**src/rtl/card_shoe.sv**
```systemverilog
// card_shoe: single 52-card deck for the blackjack datapath.
//   Holds a dealt-card mask and serves one card per accepted request.
//   A free-running LFSR picks a start index (rejecting 52..63), then
//   linear probing walks to the next undealt card. The deck refills on
//   shuffle, or automatically when a request arrives with no cards left.
// Ports:
//   clk, reset (async, active low)
//   req, shuffle, seq_mode : request controls, sampled only while ready=1
//   ready                  : IDLE, accepting req/shuffle
//   card_valid             : one-cycle pulse, card_* hold a new card
//   card_value/rank/suit   : last dealt card (held until the next one)
//   cards_left             : undealt cards, 0..52
//   reshuffled             : one-cycle pulse after a refill
module card_shoe #(
  parameter logic [15:0] SEED = 16'hACE1
) (
  input  logic       clk,
  input  logic       reset,
  input  logic       req,
  input  logic       shuffle,
  input  logic       seq_mode,
  output logic       ready,
  output logic       card_valid,
  output logic [3:0] card_value,
  output logic [3:0] card_rank,
  output logic [1:0] card_suit,
  output logic [5:0] cards_left,
  output logic       reshuffled
);

  // An all-zero Galois LFSR would lock up.
  localparam logic [15:0] SEED_EFF = (SEED == 16'h0000) ? 16'h0001 : SEED;

  typedef enum logic [1:0] {IDLE, PICK, PROBE, DEAL} state_t;

  state_t      state_q, state_d;
  logic [15:0] lfsr_q, lfsr_d;
  logic [51:0] mask_q, mask_d;
  logic [5:0]  left_q, left_d;
  logic [5:0]  idx_q, idx_d;
  logic [3:0]  value_q, value_d;
  logic [3:0]  rank_q, rank_d;
  logic [1:0]  suit_q, suit_d;
  logic        resh_q, resh_d;

  // idx -> suit/rank via compare chain, avoiding a divider.
  logic [1:0] suit_c;
  logic [5:0] base_c, off_c;
  logic [3:0] rank_c, value_c;

  always_comb begin
    if (idx_q >= 6'd39)      begin suit_c = 2'd3; base_c = 6'd39; end
    else if (idx_q >= 6'd26) begin suit_c = 2'd2; base_c = 6'd26; end
    else if (idx_q >= 6'd13) begin suit_c = 2'd1; base_c = 6'd13; end
    else                     begin suit_c = 2'd0; base_c = 6'd0;  end
    off_c   = idx_q - base_c;
    rank_c  = off_c[3:0] + 4'd1;
    value_c = (rank_c > 4'd10) ? 4'd10 : rank_c;
  end

  always_comb begin
    // 16-bit Galois LFSR, advances every cycle regardless of state.
    lfsr_d = lfsr_q[0] ? ((lfsr_q >> 1) ^ 16'hB400) : (lfsr_q >> 1);

    state_d = state_q;
    mask_d  = mask_q;
    left_d  = left_q;
    idx_d   = idx_q;
    value_d = value_q;
    rank_d  = rank_q;
    suit_d  = suit_q;
    resh_d  = 1'b0;

    case (state_q)
      IDLE: begin
        if (shuffle) begin
          mask_d = '0;
          left_d = 6'd52;
          resh_d = 1'b1;
        end else if (req) begin
          if (left_q == 6'd0) begin
            mask_d = '0;
            left_d = 6'd52;
            resh_d = 1'b1;
          end
          state_d = PICK;
        end
      end
      PICK: begin
        if (seq_mode) begin
          idx_d   = 6'd0;
          state_d = PROBE;
        end else if (lfsr_q[5:0] < 6'd52) begin
          idx_d   = lfsr_q[5:0];
          state_d = PROBE;
        end
      end
      PROBE: begin
        // Terminates: at least one card is undealt on entry.
        if (!mask_q[idx_q]) begin
          mask_d[idx_q] = 1'b1;
          left_d        = left_q - 6'd1;
          value_d       = value_c;
          rank_d        = rank_c;
          suit_d        = suit_c;
          state_d       = DEAL;
        end else begin
          idx_d = (idx_q == 6'd51) ? 6'd0 : idx_q + 6'd1;
        end
      end
      DEAL:    state_d = IDLE;
      default: state_d = IDLE;
    endcase
  end

  always_ff @(posedge clk or negedge reset) begin
    if (!reset) begin
      state_q <= IDLE;
      lfsr_q  <= SEED_EFF;
      mask_q  <= '0;
      left_q  <= 6'd52;
      idx_q   <= 6'd0;
      value_q <= 4'd0;
      rank_q  <= 4'd0;
      suit_q  <= 2'd0;
      resh_q  <= 1'b0;
    end else begin
      state_q <= state_d;
      lfsr_q  <= lfsr_d;
      mask_q  <= mask_d;
      left_q  <= left_d;
      idx_q   <= idx_d;
      value_q <= value_d;
      rank_q  <= rank_d;
      suit_q  <= suit_d;
      resh_q  <= resh_d;
    end
  end

  assign ready      = (state_q == IDLE);
  assign card_valid = (state_q == DEAL);
  assign card_value = value_q;
  assign card_rank  = rank_q;
  assign card_suit  = suit_q;
  assign cards_left = left_q;
  assign reshuffled = resh_q;

endmodule

```
**config.mk**
```make
export PLATFORM = ihp-sg13g2
export DESIGN_NAME = card_shoe
export DESIGN_NICKNAME = d
export VERILOG_FILES = /design/src/rtl/card_shoe.sv
export SDC_FILE = /design/constraint.sdc
export NUM_CORES = 1
export LEC_CHECK = 0
export BUFFER_PORTS_ARGS = -buffer_cell sg13g2_buf_2
export CORE_MARGIN = 20
export CORE_UTILIZATION = 55
export CTS_CLUSTER_DIAMETER = 30
export CTS_CLUSTER_SIZE = 8
export DETAILED_ROUTE_END_ITERATION = 8
export PLACE_DENSITY = 0.74
export SYNTH_ARGS = -nofsm -noshare
export SYNTH_HDL_FRONTEND = slang
export SYNTH_SLANG_ARGS = --single-unit
```
**constraint.sdc**
```tcl
create_clock -name clk -period 1.75 [get_ports clk]
set_input_delay 0.35 -clock clk [delete_from_list [all_inputs] [get_ports clk]]
set_output_delay 0.35 -clock clk [all_outputs]
set_load 0.05 [all_outputs]
```
==> impl_metrics.ini, run 1 <==
[global_route]
grt_antenna_before_repair = 0
grt_first_pass_wirelength_um = 25090
largest_net_degree_at_the_start_of_global_routing = 17
first_global_vias = 3913
globalRoute.totalOverflow = 0
track_usage_pct = 7.994

[flow_run]
drv.max_cap_violation_count = 0

[placed_design]
place.gp.congestion = 0.4788
placedCellCount = 554
numPortBuffers = 23
detailed_place_hpwl_um = 11530
place_worst_setup_slack_ns = 0.04979

[route]
drtAntennaViolNets = 0
routed_wl_um = 15600
route.vias.total = 3889
drt_first_pass_iters = 4
average_routed_wire_per_standard_cell_um = 26.90
via_per_inst = 6.705
drt_first_iter_violations = 243
drc = 0

[run_status]
outcome = finished, violations left
violated_checks = max-fanout violations

[yosys]
main_combinational_cell_family_by_area_after_synthesis = simple AND/OR/NAND/NOR gates
synth.yosys.seq_area_share_pct = 52.30
top_count_cell_post_synth = sg13g2_dfrbpq_1
synth_xor_area_share_pct = 1.179
synth_cell_area_um2 = 8618
syn-num-nets = 491
netlist-cell-type-count = 33
synth_area_per_cell_um2 = 17.73
synth_top_cell_area_share_pct = 52.30
synth_commonest_cells = sg13g2_dfrbpq_1 (92), sg13g2_nand2_1 (88), sg13g2_o21ai_1 (78), sg13g2_nor2_1 (25)
post_synth_main_area_contributors = sg13g2_dfrbpq_1 (52%), sg13g2_o21ai_1 (8.2%), sg13g2_nand2_1 (7.4%)
synth-simple-area-share_pct = 17.96
synth.mux.area_fraction_pct = 8.674
synth_top_area_cell = sg13g2_dfrbpq_1
dominantRegCellSynth = sg13g2_dfrbpq_1
syn_inst = 486
synthesis.yosys.warnings = 1
synth_compound_gate_area_share_pct = 12.61
synth-seq-cells = 92

[power_and_ir_drop]
peakVddDrop_uv = 20540
power_density_nw_per_um2 = 797.0
finalPower_mw = 7.596
power.leakage_nw = 407.1

[clock_tree]
clk-insertion-delay-late_ns = 0.34
cts-buffers-inserted = 17
htree_num_levels = 4
clock_tree.buffer_depth = 2
root_buffer = sg13g2_buf_4
cts.clk_slew.worst_paths_ns = 0.04
tritoncts_clock_tree = built
numClockSinks = 92

[sta]
fin_skew_ns = 0.004308
fanout_violations = 1
slew_headroom_pct = 89.48
final_hold_viol_count = 0
timing.final.crit_period_ns = 1.668
final_critical_path_setup_slack_ns = 0.08239
finalCritPeriodShare_pct = 95.29
timing.fmax_mhz = 599.7
timing.final.setup_violations = 0
report.final.slew_viol_count = 0
tightest_slew_ns = 0.2638
fin_tns_setup_ns = 0

[setup_path]
setup.worst_path.end_class = flip-flop
startpoint = idx_q[0]
cells_along_the_critical_path = buf_8 -> mux4_1 -> mux4_1 -> nand2_1 -> nand3_1 -> a21oi_2 -> buf_8 -> nand3_1 -> buf_2 -> o21ai_1
crit_arrival_ns = 1.87
launching_point_of_the_worst_reg2reg_path = idx_q[0]
critical_path_peak_fanout = 8
startpoint_type = flip-flop
crit_buf_inv = 3
slowest_delay_ns = 0.24
worstPathRequired_ns = 1.95
path_delay_family = multiplexers
slowest_stage = sg13g2_mux4_1
worstSetupPathType = flip-flop to flip-flop

[cells_and_area]
fin_nets = 583
fillCellCount = 744
total_area_of_multi_input_combinational_cells_um2 = 3487
layout-area-overhead-vs-synth_pct = 10.59
antenna_diode_instance_count = 0
layoutNonFillerInstCount = 580
seq_area_um2 = 4509
drive_above_1_share_pct = 12.07

[floorplanning]
count_of_boundary_i_o_pins = 24
fp.dieH_um = 165.2
starting_density_of_the_core_pct = 57.09
num_tap_cells = 0
design.core.area_um2 = 15100
die_width_um = 165.2
floorplan.die_area_um2 = 27280
floorplan.rows = 32

[worst_hold_path]
min_from = lfsr_q[9]
hp-class = flip-flop to flip-flop
==> worst reg2reg max path: cells and delay by family (launching register included) <==
family	cells	stage delay, ns
AND/OR/NAND/NOR	3	0.27
multiplexers	2	0.43
buffers and inverters	3	0.37
AO/OA/AOI/OAI	2	0.27
flip-flops	1	0.21
==> registers in the layout, indices dropped and copies added, names as in the netlist <==
| register | cells |
|---|---|
| card_rank | 3 |
| card_suit | 2 |
| card_value | 4 |
| cards_left | 6 |
| idx_q | 6 |
| lfsr_q | 16 |
| mask_q | 52 |
| reshuffled | 1 |
| state_q | 2 |
==> where the power goes <==
part           internal [mW]  switching, mW  total [mW]
Sequential              3.36          0.172        3.53
Combinational           1.22           1.64        2.86
Clock                  0.696          0.510        1.21
==> layout by cell type, fill, tap and decap left out, drive strengths merged <==
cell and n:
a21o 6, a21oi 16, a221oi 3, a22oi 10, and2 9, and3 1, and4 2, buf 129
dfrbpq 92, inv 24, mux2 16, mux4 12, nand2 90, nand2b 14, nand3 21, nand3b 2
nand4 5, nor2 25, nor2b 10, nor3 3, o21ai 78, or2 1, or3 4, xnor2 4
xor2 3
==> final timing paths <==
kind                              end  slack, ns  depth (start not counted)
max                        mask_q[51]       0.08                         10
min                         lfsr_q[8]       0.19                          0
max reg2reg                mask_q[51]       0.08                         10
min reg2reg                 lfsr_q[8]       0.19                          0
max in group asynchronous   lfsr_q[5]       1.00                          3
min in group asynchronous   mask_q[0]       0.26                          1
==> through the flow <==
step | area, um2 | hold WS (ns) | util, %
finish | 9531 | 0.1940 | 63.14
global route | 9531 | 0.1983 | 63.14
CTS | 9440 | 0.1932 | 62.54
detailed placement | 9027 | 0.1856 | 59.80
global placement | 9027 | 0.1842 | 59.80
floorplan | 8618 | 0.1836 | -
==> metal layers <==
metal	share of wire (%)	wire [um]	vias up	track usage, %
Metal2	50	7816	1829	19.57
Metal4	4.3	674	5	0
Metal3	45	7098	125	13.12
Metal1	-	-	1930	-
Metal5	0.077	12	-	0
==> logic make-up after synthesis <==
group           Yosys count
buf+inv                  59
xor+xnor                  7
mux                      28
compound gates          113
flops                    92
simple gates            187
==> cell type report <==
class                      instances  share of cell area (%)
sequential                        92                   47.31
clock buffer                      17                   4.112
timing repair buffer             112                   10.58
clock inverter                     4                  0.2284
inverter                          20                   1.180
multi-input combinational        335                   36.59
==> repair_timing <==
| action | CTS | global route |
|---|---|---|
| setup buffers | 0 | 5 |
| hold buffers | 0 | 0 |
| endpoints found under the hold margin | 0 | 0 |
| setup endpoints to repair | 0 | 31 |
| resized for setup | 0 | 12 |
Note: power is estimated with default switching activity, not from simulation.
==> inputs of run 2 (changes only) <==
--- a/config.mk
+++ b/config.mk
@@ -12,6 +12,7 @@
 export CTS_CLUSTER_SIZE = 8
 export DETAILED_ROUTE_END_ITERATION = 8
 export PLACE_DENSITY = 0.74
+export SKIP_LAST_GASP = 1
 export SYNTH_ARGS = -nofsm -noshare
 export SYNTH_HDL_FRONTEND = slang
 export SYNTH_SLANG_ARGS = --single-unit
==> constraint.sdc (replaced) <==
create_clock -name clk -period 1.75 [get_ports clk]
set_input_delay 0 -clock clk [delete_from_list [all_inputs] [get_ports clk]]
set_output_delay 0 -clock clk [all_outputs]
set_load 0.05 [all_outputs]
==> impl_metrics.ini, run 2 (synthesized netlist as in run 1, its figures left out) <==
[global_route]
grt_first_pass_wirelength_um = 24950
largest_net_degree_at_the_start_of_global_routing = 17
first_global_vias = 3893
globalRoute.totalOverflow = 0
track_usage_pct = 8.072
grt_antenna_before_repair = 0

[placed_design]
dpl_cell_area_um2 = 8979
detailed_place_hpwl_um = 11640
placedCellCount = 550
place_worst_setup_slack_ns = 0.06243
place.gp.congestion = 0.4861
numPortBuffers = 23

[setup_path]
crit_arrival_ns = 1.86
worstSetupPathType = flip-flop to flip-flop
worstPathRequired_ns = 1.95
setup.worst_path.end_class = flip-flop
critical_path_peak_fanout = 8
startpoint_type = flip-flop

[cells_and_area]
largest_register_ffs = 52
drive_above_1_share_pct = 11.86
layout.cells.most_common = sg13g2_dfrbpq_1
final_design_area_no_fill_um2 = 9527
antenna_diode_instance_count = 0
fin_nets = 585
reg_top3 = mask_q x52, lfsr_q x16
final_core_utilization_pct = 63.11
mostFrequentLayoutCells = sg13g2_dfrbpq_1 (90), sg13g2_nand2_1 (88), sg13g2_o21ai_1 (78)
fillCellCount = 751
layoutNonFillerInstCount = 582
layout-area-overhead-vs-synth_pct = 10.55
top_register = mask_q

[clock_tree]
cts.clk_slew.worst_paths_ns = 0.04
numClockSinks = 92
tritoncts_clock_tree = built
htree_num_levels = 4
clk-insertion-delay-late_ns = 0.34
cts-buffers-inserted = 17
root_buffer = sg13g2_buf_4
clock_tree.buffer_depth = 2

[sta]
grt_setup_unrepaired = no
fin_skew_ns = 0.008034
tightest_slew_ns = 0.3253
report.final.slew_viol_count = 0
final_hold_viol_count = 0
slew_headroom_pct = 87.03
timing.final.crit_period_ns = 1.661
fin_tns_setup_ns = 0
finalCritPeriodShare_pct = 94.90
timing.fmax_mhz = 602.1
final_critical_path_setup_slack_ns = 0.08926
fin_hold_ws_ns = 0.02820
timing.final.setup_violations = 0
fanout_violations = 1

[worst_hold_path]
hp-class = primary input to asynchronous set/reset pin

[power_and_ir_drop]
finalPower_mw = 7.559
power_density_nw_per_um2 = 793.4
power.leakage_nw = 404.1
peakVddDrop_uv = 13240

[route]
route.vias.total = 3909
drt_first_iter_violations = 210
routed_wl_um = 15630
detail_route.wirelength.metal2_um = 7780
drc = 0
maxUsedRoutingLayer = Metal4
drt_first_pass_iters = 5
average_routed_wire_per_standard_cell_um = 26.86
routed-wl-metal4_um = 546
route.metal3.wl_um = 7306
via_per_inst = 6.716
drtAntennaViolNets = 0

[floorplanning]
design.core.area_um2 = 15100
starting_density_of_the_core_pct = 57.09
floorplan.rows = 32
count_of_boundary_i_o_pins = 24
num_tap_cells = 0
fp.dieH_um = 165.2
die_width_um = 165.2
floorplan.die_area_um2 = 27280

[flow_run]
drv.max_cap_violation_count = 0

[run_status]
violated_checks = max-fanout violations
outcome = finished, violations left
-- run 2: what timing repair did --
item                       in CTS  in global routing
setup buffers                   0                  8
gates resized for setup         0                  7
hold buffers                    3                  0
setup endpoints to repair       0                 47
hold endpoints to repair        5                  0
-- run 2: cell type report --
type | instances | area [um2] | area share (%)
flip-flops and latches | 92 | 4511 | 47.34
multi-input cells | 335 | 3484 | 36.56
repair buffers | 114 | 1009 | 10.59
clock buffers | 17 | 391.9 | 4.113
inverters | 20 | 110.7 | 1.162
clock inverters | 4 | 21.77 | 0.2285
-- run 2: path summary, 6_finish.rpt --
kind                            from       endpoint  slack, ns  cells after the start
max                         idx_q[1]     mask_q[51]       0.09                     10
min                            reset  cards_left[4]       0.03                      2
max reg2reg                 idx_q[1]     mask_q[51]       0.09                     10
min reg2reg                lfsr_q[6]      lfsr_q[5]       0.19                      0
max in group asynchronous      reset  cards_left[0]       1.32                      4
min in group clk           lfsr_q[6]      lfsr_q[5]       0.19                      0
-- run 2: power breakdown --
part           internal, mW  switching [mW]  total, mW
sequential             3.36           0.171       3.53
clock                 0.697           0.517       1.21
combinational          1.18            1.63       2.81
-- run 2: worst max-delay path, cell delays in order (launching register included) --
cell and delay [ns]:
sg13g2_dfrbpq_2 0.21, sg13g2_buf_8 0.10, sg13g2_buf_2 0.10, sg13g2_mux4_1 0.14
sg13g2_mux4_1 0.19, sg13g2_nand2_1 0.05, sg13g2_nand3_1 0.12, sg13g2_a21oi_2 0.19
sg13g2_buf_2 0.15, sg13g2_nand3_1 0.15, sg13g2_o21ai_1 0.13
-- run 2: layer usage --
layer   vias up  track usage, %
Metal5        -               0
Metal3      127           13.32
Metal1     1930               -
Metal2     1852           19.66
Metal4        0               0
==> inputs of run 3 (changes only) <==
--- a/config.mk
+++ b/config.mk
@@ -11,7 +11,7 @@
 export CTS_CLUSTER_DIAMETER = 30
 export CTS_CLUSTER_SIZE = 8
 export DETAILED_ROUTE_END_ITERATION = 8
-export PLACE_DENSITY = 0.74
+export PLACE_DENSITY = 0.77
 export SKIP_LAST_GASP = 1
 export SYNTH_ARGS = -nofsm -noshare
 export SYNTH_HDL_FRONTEND = slang
==> constraint.sdc (replaced) <==
create_clock -name clk -period 1.5 [get_ports clk]
set_input_delay 0 -clock clk [delete_from_list [all_inputs] [get_ports clk]]
set_output_delay 0 -clock clk [all_outputs]
set_load 0.05 [all_outputs]
==> impl_metrics.ini, run 3 (synthesized netlist as in run 1, its figures left out) <==
[setup_path]
worst-r2r-cell-count = 10
critical_path_peak_fanout = 8
crit_arrival_ns = 1.81
reg2reg_setup_slack_ns = -0.12
worstSetupPathType = flip-flop to flip-flop
regToRegEndpoint = mask_q[8]
cells_along_the_critical_path = buf_8 -> mux2_1 -> mux4_1 -> a22oi_1 -> nand3_1 -> a21oi_2 -> buf_1 -> nand3_1 -> buf_8 -> o21ai_1
worstPathRequired_ns = 1.69
slowest_delay_ns = 0.21
launching_point_of_the_worst_reg2reg_path = idx_q[1]
setup.worst_path.end_class = flip-flop
slowest_stage = sg13g2_mux4_1
startpoint_type = flip-flop

[cells_and_area]
drive_above_1_share_pct = 15.20
mostFrequentLayoutCells = sg13g2_dfrbpq_1 (90), sg13g2_nand2_1 (84), sg13g2_buf_1 (83)
layout.cells.most_common = sg13g2_dfrbpq_1
fin_nets = 615
reg_top3 = mask_q x52, lfsr_q x16
largest_register_ffs = 52
antenna_diode_instance_count = 0
layout-area-overhead-vs-synth_pct = 16.57
top_register = mask_q
layoutNonFillerInstCount = 612
final_design_area_no_fill_um2 = 10050
final_core_utilization_pct = 66.55

[floorplanning]
floorplan.rows = 32
die_width_um = 165.2
count_of_boundary_i_o_pins = 24
design.core.area_um2 = 15100
starting_density_of_the_core_pct = 57.09
fp.dieH_um = 165.2
num_tap_cells = 0
floorplan.die_area_um2 = 27280

[route]
average_routed_wire_per_standard_cell_um = 26.41
drtAntennaViolNets = 0
drt_first_iter_violations = 237
route.vias.total = 3984
drt_first_pass_iters = 4
routed_wl_um = 16160
drc = 0
via_per_inst = 6.510

[global_route]
globalRoute.totalOverflow = 0
first_global_vias = 4084
largest_net_degree_at_the_start_of_global_routing = 17
grt_antenna_before_repair = 0
track_usage_pct = 8.223
grt_first_pass_wirelength_um = 25570

[run_status]
outcome = finished, violations left
violated_checks = max-fanout violations, negative setup slack

[placed_design]
place_worst_setup_slack_ns = -0.1713
placedCellCount = 580
detailed_place_hpwl_um = 12120
dpl_cell_area_um2 = 9326
place.gp.congestion = 0.4916
numPortBuffers = 23

[clock_tree]
tritoncts_clock_tree = built
clk-insertion-delay-late_ns = 0.33
cts-buffers-inserted = 17
clock_tree.buffer_depth = 2
cts.clk_slew.worst_paths_ns = 0.03
numClockSinks = 92
root_buffer = sg13g2_buf_4
htree_num_levels = 4

[sta]
final_hold_viol_count = 0
fin_skew_ns = 0.006433
timing.fmax_mhz = 616.2
finalCritPeriodShare_pct = 108.2
final_critical_path_setup_slack_ns = -0.1229
report.final.slew_viol_count = 0
fin_tns_setup_ns = -4.668
fin_hold_ws_ns = 0.1977
tightest_slew_ns = 0.2420
timing.final.crit_period_ns = 1.623
grt_setup_unrepaired = yes
timing.final.setup_violations = 71
fanout_violations = 1
slew_headroom_pct = 90.35

[worst_hold_path]
hold-path-endpoint = lfsr_q[8]
hold_crit_depth = 0
hp-class = flip-flop to flip-flop
min_from = lfsr_q[9]

[power_and_ir_drop]
power.leakage_nw = 389.7
power_density_nw_per_um2 = 925.0
finalPower_mw = 9.293
peakVddDrop_uv = 26990

[flow_run]
drv.max_cap_violation_count = 0
-- run 3: cell types whose count changed in the layout (fill, tap and decap cells not counted), sizes merged --
cell / change
buf: +29
dlygate4sd3: +1
-- run 3: layout make-up --
type | instances | area, um2
fillers | 698 | 5049
flip-flops and latches | 92 | 4511
multi-input cells | 335 | 3529
repair buffers | 144 | 1482
clock buffers | 17 | 391.9
inverters | 20 | 110.7
clock inverters | 4 | 21.77
-- run 3: power breakdown --
group	switching, mW	internal, mW
Sequential	0.212	3.92
Combinational	2.03	1.73
Clock	0.596	0.811
Total	2.83	6.46
-- run 3: timing repair --
action,in CTS,in global routing
pin swaps,17,8
setup buffers,4,3
endpoints found under the hold margin,4,0
gates resized for setup,11,16
cloned,0,0
endpoints found under the setup margin,74,74
hold buffers,4,0
-- run 3: metal layers --
metal / track usage [%] / share of wire, % / wire length (um) / vias to the layer above
Metal5: 0 / 0.26 / 42 / -
Metal4: 0.1013 / 5.0 / 808 / 5
Metal3: 12.96 / 43 / 7005 / 138
Metal2: 20.72 / 51 / 8305 / 1842
Metal1: - / - / - / 1999
-- run 3: worst max-delay path by stage --
| stage | depth (start not counted) | end | slack [ns] | start |
|---|---|---|---|---|
| final | 10 | mask_q[8] | -0.12 | idx_q[1] |
| after global routing | 10 | mask_q[50] | -0.22 | idx_q[1] |
| after CTS | 10 | mask_q[50] | -0.10 | idx_q[1] |
| after detailed placement | 10 | mask_q[50] | -0.17 | idx_q[1] |
| after global placement | 10 | mask_q[48] | -0.11 | idx_q[1] |
| after floorplan | 9 | card_rank[1] | 0.009 | idx_q[1] |
-- run 3: worst max-delay path: cells and delay by family (launching register included) --
family                 cells  cell delay, ns
muxes                      2            0.38
buffers and inverters      3            0.31
AOI/OAI and AO/OA          3            0.31
and+or+nand+nor            2            0.27
DFF                        1            0.20
